<file path="config.mk">
export PLATFORM = asap7
export DESIGN_NAME = axi_master_rd
export DESIGN_NICKNAME = d
export VERILOG_FILES = /design/src/rtl/axi_pkg.sv /design/src/rtl/axi_master_rd.sv
export SDC_FILE = /design/constraint.sdc
export NUM_CORES = 1
export LEC_CHECK = 0
export ABC_CLOCK_PERIOD_IN_PS = 420
export BUFFER_PORTS_ARGS = -buffer_cell BUFx2_ASAP7_75t_R
export CAP_MARGIN = 10
export CORE_MARGIN = 1.5
export CORE_UTILIZATION = 51
export CORNER = TC
export CTS_BUF_LIST = BUFx4_ASAP7_75t_R BUFx8_ASAP7_75t_R BUFx16f_ASAP7_75t_R
export DETAILED_ROUTE_END_ITERATION = 10
export PLACE_DENSITY = 0.94
export SLEW_MARGIN = 20
export SYNTH_ARGS = -nofsm -noshare
export SYNTH_HDL_FRONTEND = slang
export SYNTH_SLANG_ARGS = --single-unit
</file>
<file path="constraint.sdc">
# times in ps, capacitances in fF
create_clock -name clk -period 420 [get_ports clk]
set_input_delay 84 -clock clk [delete_from_list [all_inputs] [get_ports clk]]
set_output_delay 84 -clock clk [all_outputs]
set_load 5 [all_outputs]
</file>
<file path="src/rtl/axi_pkg.sv">
// AXI4 encodings and read/write engine FSM states shared by the master engines.
// Both engines import this package so their handshakes stay in lockstep.
package axi_pkg;

   localparam logic [3:0] AXI_ID_DEFAULT      = 4'd0;
   localparam logic [2:0] AXI_SIZE_8B         = 3'b011;
   localparam logic [1:0] AXI_BURST_INCR      = 2'b01;
   localparam logic [3:0] AXI_CACHE_NORM_NCNB = 4'b0010;
   localparam logic [2:0] AXI_PROT_DEFAULT    = 3'b000;
   localparam logic [3:0] AXI_QOS_DEFAULT     = 4'b0000;

   localparam logic [1:0] AXI_RESP_OKAY   = 2'b00;
   localparam logic [1:0] AXI_RESP_EXOKAY = 2'b01;
   localparam logic [1:0] AXI_RESP_SLVERR = 2'b10;
   localparam logic [1:0] AXI_RESP_DECERR = 2'b11;

   typedef enum logic [2:0] {
      ST_IDLE    = 3'd0,
      ST_RA_WAIT = 3'd1,
      ST_RA      = 3'd2,
      ST_R_WAIT  = 3'd3,
      ST_R       = 3'd4,
      ST_DONE    = 3'd5
   } axi_state_e;

endpackage

</file>
<file path="src/rtl/axi_master_rd.sv">
// AXI4 master read engine: one INCR burst per rd_start, beats re-timed to the user side
// with a 1-clock latency, and a sticky burst error covering RRESP, RID and RLAST mismatches.
module axi_master_rd
   import axi_pkg::*;
#(
   parameter logic [3:0] M_AXI_ARID    = AXI_ID_DEFAULT,
   parameter logic [2:0] M_AXI_ARSIZE  = AXI_SIZE_8B,
   parameter logic [1:0] M_AXI_ARBURST = AXI_BURST_INCR,
   parameter logic       M_AXI_ARLOCK  = 1'b0,
   parameter logic [3:0] M_AXI_ARCACHE = AXI_CACHE_NORM_NCNB,
   parameter logic [2:0] M_AXI_ARPROT  = AXI_PROT_DEFAULT,
   parameter logic [3:0] M_AXI_ARQOS   = AXI_QOS_DEFAULT
)(
   input  logic        clk,
   input  logic        rst,
   input  logic        rd_start,
   input  logic [29:0] rd_addr,
   input  logic [7:0]  rd_len,
   output logic [63:0] rd_data,
   output logic        rd_data_valid,
   output logic        rd_done,
   output logic        rd_err,
   output logic        rd_ready,
   output logic [3:0]  m_axi_arid,
   output logic [29:0] m_axi_araddr,
   output logic [7:0]  m_axi_arlen,
   output logic [2:0]  m_axi_arsize,
   output logic [1:0]  m_axi_arburst,
   output logic        m_axi_arlock,
   output logic [3:0]  m_axi_arcache,
   output logic [2:0]  m_axi_arprot,
   output logic [3:0]  m_axi_arqos,
   output logic        m_axi_arvalid,
   input  logic        m_axi_arready,
   input  logic [3:0]  m_axi_rid,
   input  logic [63:0] m_axi_rdata,
   input  logic [1:0]  m_axi_rresp,
   input  logic        m_axi_rlast,
   input  logic        m_axi_rvalid,
   output logic        m_axi_rready
);

   axi_state_e  state_q, state_d;
   logic [29:0] araddr_q;
   logic [7:0]  arlen_q;
   logic        arvalid_q;
   logic        rready_q;
   logic [7:0]  beat_cnt_q;
   logic        err_q;
   logic [63:0] rd_data_q;
   logic        rd_data_valid_q;
   logic        rd_done_q;

   logic        r_hs;
   logic        cnt_at_len;
   logic        r_final;
   logic        beat_err;

   assign r_hs       = (state_q == ST_R) & m_axi_rvalid & rready_q;
   assign cnt_at_len = (beat_cnt_q == arlen_q);
   // Either RLAST or the beat count closes the burst, so a misbehaving slave cannot hang us.
   assign r_final    = r_hs & (m_axi_rlast | cnt_at_len);
   assign beat_err   = (m_axi_rresp != AXI_RESP_OKAY) | (m_axi_rid != M_AXI_ARID) |
                       (m_axi_rlast != cnt_at_len);

   always_comb begin
      state_d = state_q;
      case (state_q)
         ST_IDLE:    if (rd_start) state_d = ST_RA_WAIT;
         ST_RA_WAIT: state_d = ST_RA;
         ST_RA:      if (arvalid_q && m_axi_arready) state_d = ST_R_WAIT;
         ST_R_WAIT:  state_d = ST_R;
         ST_R:       if (r_final) state_d = ST_DONE;
         ST_DONE:    state_d = ST_IDLE;
         default:    state_d = ST_IDLE;
      endcase
   end

   always_ff @(posedge clk or posedge rst) begin
      if (rst) begin
         state_q         <= ST_IDLE;
         araddr_q        <= '0;
         arlen_q         <= '0;
         arvalid_q       <= 1'b0;
         rready_q        <= 1'b0;
         beat_cnt_q      <= '0;
         err_q           <= 1'b0;
         rd_data_q       <= '0;
         rd_data_valid_q <= 1'b0;
         rd_done_q       <= 1'b0;
      end else begin
         state_q         <= state_d;
         rd_data_valid_q <= 1'b0;
         rd_done_q       <= 1'b0;
         case (state_q)
            ST_RA_WAIT: begin
               araddr_q  <= rd_addr;
               arlen_q   <= rd_len;
               arvalid_q <= 1'b1;
            end
            ST_RA: if (m_axi_arready) arvalid_q <= 1'b0;
            ST_R_WAIT: begin
               rready_q   <= 1'b1;
               beat_cnt_q <= '0;
               err_q      <= 1'b0;
            end
            ST_R: if (r_hs) begin
               rd_data_q       <= m_axi_rdata;
               rd_data_valid_q <= 1'b1;
               if (beat_err) err_q <= 1'b1;
               if (r_final) rready_q <= 1'b0;
               else         beat_cnt_q <= beat_cnt_q + 8'd1;
            end
            ST_DONE: rd_done_q <= 1'b1;
            default: ;
         endcase
      end
   end

   assign rd_data       = rd_data_q;
   assign rd_data_valid = rd_data_valid_q;
   assign rd_done       = rd_done_q;
   assign rd_err        = err_q;
   assign rd_ready      = (state_q == ST_IDLE);

   assign m_axi_arid    = M_AXI_ARID;
   assign m_axi_araddr  = araddr_q;
   assign m_axi_arlen   = arlen_q;
   assign m_axi_arsize  = M_AXI_ARSIZE;
   assign m_axi_arburst = M_AXI_ARBURST;
   assign m_axi_arlock  = M_AXI_ARLOCK;
   assign m_axi_arcache = M_AXI_ARCACHE;
   assign m_axi_arprot  = M_AXI_ARPROT;
   assign m_axi_arqos   = M_AXI_ARQOS;
   assign m_axi_arvalid = arvalid_q;
   assign m_axi_rready  = rready_q;

endmodule
</file>
==> flow_summary.yaml, run 1 <==
die:
  chipHeight_um: 15.6
  io_pins: 243
  die_area_sq_um: 243
  fp.coreArea_sq_um: 156
  initial_core_util: 0.519
  std_cell_rows: 46
  dieWidth_um: 15.6
hold_path:
  holdCritPathClass: "primary input to asynchronous set/reset pin"
timing:
  slew_headroom: 0.403
  finalSetupViolCount: 0
  max_slew.worst_pin.slew_ps: 191
  drv_slew: 0
  tns_ps: 0
  hold_viol: 0
  period_needed_ps: 348
  whs_ps: 11.8
  max_freq_ghz: 2.87
  skew_ps: 11.9
  period_share: 0.829
  rsz0062_at_grt: "no"
global_routing:
  grt_pass1_wl_um: 3090
  grt_max_degree: 68
  grt_use_total: 0.0998
  grt_pass1_vias: 5996
  gr-total-overflow: 0
final_layout:
  multi_input_comb_area_sq_um: 27.0
  drive_gt1_frac: 0.520
  nets: 1049
  fill_cells: 650
  layout.cells.non_filler: 1040
  layout_common_cells: "BUFx2, TIEHIx1, DFFASRHQNx1, INVx1, OA21x2"
  final_common_cell: "BUFx2"
  antennaDiodeCount: 0
  area_growth_pct: 39.2
  register_area_sq_um: 44.7
  final_area_sq_um: 112
critical_path:
  required_ps: 513
  worstPathArrival_ps: 442
  rr_endpoint: "rd_data[61]$_DFFE_PP0P_"
  cp_max_fo: 64
  critPathLaunchType: "flip-flop"
  reg2reg_depth: 5
  rrSetupSlack_ps: 72
  cp-end-kind: "flip-flop"
  crit_type: "flip-flop to flip-flop"
  regToRegStartpoint: "state_q[0]$_DFFE_PP0P_"
placed_design:
  dp_cells: 969
  place_area_sq_um: 103
  dp_hpwl_um: 1470
  gp_congestion: 0.572
  port_buffers: 221
synth:
  netlist_area_sq_um: 80.7
  yosysSeqAreaShare: 0.554
  syn-instance-count: 560
  synth_seq_cells: 118
  yosys_warnings: 1
  syn_avg_cell_area_sq_um: 0.144
  synth_cell_types: 30
cts:
  clk_pin_slew_ps: 14
  htree_levels: 4
  cts_made_buffers: 17
  cts_tree: "built"
  cts.path.max_buffers: 2
  insertion_delay_ps: 110
  root_buffer: "BUFx4"
  cts_resized: 0
  clkSinkCount: 118
power_and_ir_drop:
  vdd_drop_max_mv: 4.16
  power.density_mw_per_mm2: 19000
  leakage_uw: 0.0827
detailed_routing:
  drc: 0
  wl_per_cell_um: 1.96
  via_count: 6391
  viasPerCell: 6.15
  first_iter_violations: 194
  first_pass_iters: 4
  finalWirelength_um: 2040
  detail-route-antenna-nets: 0
run_status:
  status: "complete, no violations"
run:
  maxCapViolations: 0
## layer usage
metal	routed length [um]	global-route usage	part of all wire
M7	0	0	0
M6	0	0	0
M5	127	0.0432	0.062
M4	334	0.0532	0.16
M3	938	0.188	0.46
M2	641	0.210	0.31
## through the flow
step | setup WS (ps) | util | power [uW]
3_5_place_dp | 101 | 0.660 | 1660
6_report | 71.7 | 0.722 | 2140
2_1_floorplan | 19.8 | - | 1420
3_3_place_gp | 102 | 0.660 | 1640
4_1_cts | 82.3 | 0.718 | 2140
5_1_grt | 69.8 | 0.722 | 2200
## layout make-up
class / count / share of cell area
Clock buffer: 18 / 0.0481
Clock inverter: 14 / 0.0128
Inverter: 120 / 0.0473
Multi-Input combinational cell: 273 / 0.240
Sequential cell: 118 / 0.398
Tap cell: 92 / 0.0239
Tie cell: 139 / 0.0541
Timing Repair Buffer: 266 / 0.175
## power breakdown
group	internal (uW)	switching, uW
combinational	425	584
sequential	570	88.6
clock	294	177
## how the worst max path moves through the flow
stage / startpoint / endpoint / slack [ps] / cells after the start
after global placement: m_axi_rvalid / rd_data[47]$_DFFE_PP0P_ / 102 / 6
final: state_q[0]$_DFFE_PP0P_ / rd_data[61]$_DFFE_PP0P_ / 72 / 5
after CTS: state_q[1]$_DFFE_PP0P_ / rd_ready / 82 / 2
after floorplan: rst / beat_cnt_q[0]$_DFFE_PP0P_ / 20 / 1
after detailed placement: m_axi_rvalid / rd_data[46]$_DFFE_PP0P_ / 101 / 6
after global routing: state_q[1]$_DFFE_PP0P_ / rd_ready / 70 / 2
## synthesized netlist by cell type
library cell / instances / area [sq um]
AND2x2: 5 / 0.437
AND3x1: 9 / 0.787
AND4x1: 3 / 0.306
AO211x2: 1 / 0.233
AO21x1: 5 / 0.437
AO221x1: 2 / 0.292
AO22x1: 4 / 0.525
AO22x2: 1 / 0.146
AO32x1: 1 / 0.117
AOI211x1: 1 / 0.175
AOI21x1: 2 / 0.233
BUFx2: 38 / 2.77
BUFx3: 8 / 0.700
BUFx6f: 1 / 0.146
DFFASRHQNx1: 118 / 44.7
INVx1: 117 / 5.12
INVx2: 3 / 0.175
NAND2x1: 42 / 3.67
NOR2x1: 1 / 0.0875
OA211x2: 2 / 0.233
OA21x2: 106 / 10.8
OAI21x1: 4 / 0.467
OR2x2: 67 / 5.86
OR3x1: 6 / 0.525
OR4x1: 1 / 0.102
OR5x1: 1 / 0.117
TIEHIx1: 1 / 0.0437
TIELOx1: 1 / 0.0437
XNOR2x2: 8 / 1.28
XOR2x2: 1 / 0.160
## worst max-delay path: stages (launching register included)
cell and delay [ps]:
DFFASRHQNx1 86, INVx2 17, OR5x1 63, BUFx3 51, OR2x2 52, OA21x2 20
## timing repair
| action | 4_1_cts | 5_1_grt |
|---|---|---|
| setup endpoints to repair | 0 | 0 |
| hold buffers | 29 | 10 |
| setup buffers | 0 | 0 |
| endpoints found under the hold margin | 39 | 10 |
## kinds of logic after synthesis
family / synth area share
flops: 0.554
other cells: 0.00108
buf+inv: 0.110
xor+xnor: 0.0179
simple gates: 0.147
compound gates: 0.169
## state kept, by name, summed over array words and instances (netlist names)
signal	count
rd_data	64
m_axi_araddr	30
beat_cnt_q	8
m_axi_arlen	8
state_q	3
m_axi_arvalid	1
m_axi_rready	1
rd_data_valid	1
rd_done	1
rd_err	1
(Power assumes the default switching activity.)
==> run 2, diff against run 1 <==
- ABC_CLOCK_PERIOD_IN_PS: 420 -> 310
- CORE_UTILIZATION: 51 -> 46
- PLACE_DENSITY: 0.94 -> 0.9
- clock period: 420 -> 310 ps (I/O delays scaled with it)
==> flow_summary.yaml, run 2 (synthesized netlist as in run 1, its figures left out) <==
run_status:
  failed_checks: "negative setup slack"
  status: "complete, but fails checks"
cts:
  cts.path.max_buffers: 2
  root_buffer: "BUFx4"
  cts_made_buffers: 17
  insertion_delay_ps: 110
  cts_tree: "built"
  clkSinkCount: 118
  htree_levels: 4
  clk_pin_slew_ps: 14
timing:
  drv_slew: 0
  setup_ws_ps: -0.234
  period_needed_ps: 310
  max_slew.worst_pin.slew_ps: 120
  slew_headroom: 0.624
  period_share: 1.00
  max_freq_ghz: 3.22
  rsz0062_at_grt: "yes"
  skew_ps: 13.3
  finalSetupViolCount: 1
  tns_ps: -0.234
  hold_viol: 0
die:
  die_area_sq_um: 264
  io_pins: 243
  chipHeight_um: 16.2
  dieWidth_um: 16.2
  initial_core_util: 0.471
  std_cell_rows: 48
  fp.coreArea_sq_um: 171
final_layout:
  final_util: 0.707
  largest_reg_flops: 64
  layout_common_cells: "BUFx2, TIEHIx1, DFFASRHQNx1, INVx1, OA21x2"
  area_growth_pct: 50.2
  final_common_cell: "BUFx2"
  multi_input_comb_area_sq_um: 27.0
  antennaDiodeCount: 0
  fill_cells: 688
  drive_gt1_frac: 0.573
  nets: 1167
  register_area_sq_um: 44.7
critical_path:
  cp_max_fo: 51
  critPathLaunchType: "flip-flop"
  crit_type: "flip-flop to flip-flop"
  worstPathArrival_ps: 392
  cp-end-kind: "flip-flop"
  required_ps: 392
power_and_ir_drop:
  power.density_mw_per_mm2: 24300
  leakage_uw: 0.0919
  vdd_drop_max_mv: 6.50
  total_power_uw: 2950
hold_path:
  holdCritPathClass: "primary input to flip-flop"
detailed_routing:
  finalWirelength_um: 2250
  viasPerCell: 5.99
  via_count: 6955
  drc: 0
  wl_per_cell_um: 1.94
  first_iter_violations: 162
  first_pass_iters: 4
  detail-route-antenna-nets: 0
global_routing:
  grt_use_m2: 0.215
  grt_max_degree: 65
  gr-total-overflow: 0
  busiest_layer: "M2"
  grt_pass1_wl_um: 3440
  grt_pass1_vias: 6585
  grt_use_total: 0.103
  grt_util_m4: 0.0511
  grt_use_m3: 0.206
placed_design:
  placement.setup.worst_slack_ps: 29.3
  port_buffers: 221
  gp_congestion: 0.552
  dp_hpwl_um: 1490
run:
  maxCapViolations: 0
## run 2: through the flow
step	hold WS, ps	instances	cell area [sq um]
floorplan	57.8	697	86.8
global placement	60.6	979	104
detailed placement	61.2	979	104
CTS	1.24	1156	121
global route	5.06	1162	121
finish	8.72	1162	121
## run 2: area by class of cell
| type | count | area share |
|---|---|---|
| clock inverter | 12 | 0.00794 |
| multi-input combinational | 273 | 0.223 |
| tie | 139 | 0.0501 |
| sequential | 118 | 0.369 |
| timing repair buffer | 384 | 0.237 |
| tap | 96 | 0.0231 |
| clock buffer | 20 | 0.0463 |
| inverter | 120 | 0.0439 |
## run 2: path summary, 6_finish.rpt
kind	startpoint	end	slack [ps]	cells after the start
setup / recovery	state_q[2]$_DFFE_PP0P_	rd_data[9]$_DFFE_PP0P_	-0.2	5
hold / removal	rd_addr[23]	m_axi_araddr[23]$_DFFE_PP0P_	9	4
setup reg to reg	state_q[2]$_DFFE_PP0P_	rd_data[9]$_DFFE_PP0P_	-0.2	5
hold reg to reg	m_axi_rready$_DFFE_PP0P_	m_axi_rready$_DFFE_PP0P_	61	1
max in group asynchronous	rst	rd_data[54]$_DFFE_PP0P_	187	5
min in group asynchronous	rst	m_axi_araddr[10]$_DFFE_PP0P_	14	4
## run 2: layer usage
layer,routed length [um],up-vias
M1,-,2539
M2,684,3588
M3,1070,701
M4,387,127
M5,109,0
M6,0,0
M7,0,-
## run 2: repair_timing
item | CTS | global route
endpoints found under the hold margin | 136 | 2
setup buffers | 2 | 4
setup endpoints to repair | 1 | 1
resized for setup | 1 | 1
hold buffers | 143 | 2
## run 2: critical path: stages (launching register included)
cell         delay (ps)
DFFASRHQNx1          70
BUFx3                29
OR5x1                57
INVx2                27
BUFx10               33
OA21x2               37
## run 2: power breakdown
part,leakage (uW),internal [uW],switching [uW]
clock,0.00986,403,226
sequential,0.0214,772,114
combinational,0.0607,613,819
==> run 3, diff against run 2 <==
- CORE_UTILIZATION: 46 -> 30
- PLACE_DENSITY: 0.9 -> 0.67
==> flow_summary.yaml, run 3 (synthesized netlist as in run 1, its figures left out) <==
detailed_routing:
  finalWirelength_um: 2170
  viasPerCell: 5.67
  wl_per_cell_um: 1.82
  via_count: 6733
  first_pass_iters: 4
  drc: 0
  first_iter_violations: 131
  detail-route-antenna-nets: 0
cts:
  insertion_delay_ps: 105
  cts_made_buffers: 17
  cts.path.max_buffers: 2
  root_buffer: "BUFx4"
  clkSinkCount: 118
  cts_tree: "built"
  htree_levels: 4
  clk_pin_slew_ps: 14
power_and_ir_drop:
  power.density_mw_per_mm2: 24000
  power.switching_uw: 1140
  power_frac_seq: 0.300
  sw_frac_of_total: 0.391
  vdd_drop_max_mv: 8.97
  leakage_uw: 0.0929
  pwr-share-comb: 0.484
  intPower_uw: 1780
  clkPwrFrac: 0.216
critical_path:
  required_ps: 248
  regToRegStartpoint: "state_q[1]$_DFFE_PP0P_"
  crit_path_cell_trace: "BUFx3 > AND3x1 > BUFx3"
  reg2reg_depth: 6
  crit_type: "flip-flop to output port"
  rr_endpoint: "rd_data[39]$_DFFE_PP0P_"
  rrSetupSlack_ps: 17
  critPathLaunchType: "flip-flop"
  slowest_stage: "DFFASRHQNx1"
  crit_top_cell: "BUFx3"
  cp_max_fo: 2
  startpoint: "state_q[1]$_DFFE_PP0P_"
  cp-end-kind: "output port"
  critPathMaxStageDelay_ps: 63
  worstPathArrival_ps: 240
hold_path:
  min-delay-start: "m_axi_arready"
  hold_depth: 4
  holdCritPathClass: "primary input to flip-flop"
  worstHoldEndpoint: "m_axi_arvalid$_DFFE_PP0P_"
final_layout:
  final_util: 0.461
  layout.cells.non_filler: 1188
  nets: 1169
  layout_common_cells: "BUFx2, TIEHIx1, DFFASRHQNx1, INVx1, OA21x2"
  final_common_cell: "BUFx2"
  largest_reg_flops: 64
  drive_gt1_frac: 0.574
  area_growth_pct: 51.3
  antennaDiodeCount: 0
timing:
  slew_headroom: 0.564
  drv_slew: 0
  max_freq_ghz: 3.31
  tns_ps: 0
  period_needed_ps: 302
  finalSetupViolCount: 0
  rsz0062_at_grt: "no"
  hold_viol: 0
  max_slew.worst_pin.slew_ps: 140
  period_share: 0.975
  skew_ps: 7.46
global_routing:
  grt_use_total: 0.0693
  grt_pass1_vias: 6483
  grt_pass1_wl_um: 3430
  grt_max_degree: 65
  gr-total-overflow: 0
die:
  std_cell_rows: 60
  io_pins: 243
  initial_core_util: 0.305
  dieWidth_um: 19.4
  die_area_sq_um: 377
  fp.coreArea_sq_um: 265
  chipHeight_um: 19.4
placed_design:
  port_buffers: 221
  gp_congestion: 0.538
  dp_cells: 1009
  dp_hpwl_um: 1540
run:
  maxCapViolations: 0
run_status:
  status: "complete, no violations"
==> run 3: cell types whose count changed in the layout (fill, tap and decap cells not counted) <==
cell,before,now
BUFx8,1,2
BUFx4,3,1
BUFx10,2,1
INVx4,4,5
BUFx6f,4,7
INVx3,2,3
INVx5,3,1
INVx2,7,8
==> run 3: metal layers <==
metal / up-vias / wire [um] / track usage
M7: - / 0 / 0
M5: 0 / 84 / 0.0207
M1: 2543 / - / -
M4: 111 / 330 / 0.0430
M6: 0 / 0 / 0
M3: 524 / 925 / 0.121
M2: 3555 / 827 / 0.159
==> run 3: worst max path at each step <==
stage / to / slack, ps / cells after the start
3_5_place_dp: beat_cnt_q[3]$_DFFE_PP0P_ / 31 / 7
6_report: rd_ready / 8 / 3
5_1_grt: rd_ready / 0.1 / 3
3_3_place_gp: rd_data[44]$_DFFE_PP0P_ / 30 / 7
4_1_cts: rd_ready / 2 / 3
2_1_floorplan: beat_cnt_q[2]$_DFFE_PP0P_ / 40 / 6
==> run 3: critical path, delay by kind of cell (launching register included) <==
family                 cells  cell delay, ps
and+or+nand+nor            1              24
DFF                        1              63
buffers and inverters      2              47
==> run 3: what timing repair did <==
item | 4_1_cts | 5_1_grt
resized for setup | 0 | 1
hold endpoints to repair | 115 | 0
endpoints found under the setup margin | 1 | 1
hold buffers | 145 | 0
setup buffers | 2 | 0
==> run 3: power by group through the flow <==
stage | Combinational (uW) | Clock, uW | Sequential, uW
2_1_floorplan | 1040 | 0 | 876
3_3_place_gp | 1370 | 0 | 886
3_5_place_dp | 1380 | 0 | 887
4_1_cts | 1420 | 641 | 879
5_1_grt | 1480 | 656 | 892
6_report | 1420 | 631 | 880
==> run 3: area by class of cell <==
class	instances	area, sq um
fillers	1254	143
flip-flops and latches	118	44.7
repair buffers	386	29.0
multi-input cells	273	27.0
tie cells	139	6.08
clock buffers	19	5.58
inverters	120	5.32
well taps	120	3.50
clock inverters	13	0.977
==> run 3: through the flow <==
step / total power, uW / setup WS, ps / instance area [sq um] / hold WS (ps)
after detailed placement: 2260 / 31.2 / 105 / 60.9
after CTS: 2940 / 2.05 / 122 / 0.526
after floorplan: 1920 / 40.0 / 86.8 / 57.8
after global placement: 2260 / 30.0 / 105 / 60.3
final: 2930 / 7.89 / 122 / 3.71
after global routing: 3030 / 0.147 / 122 / 0.835
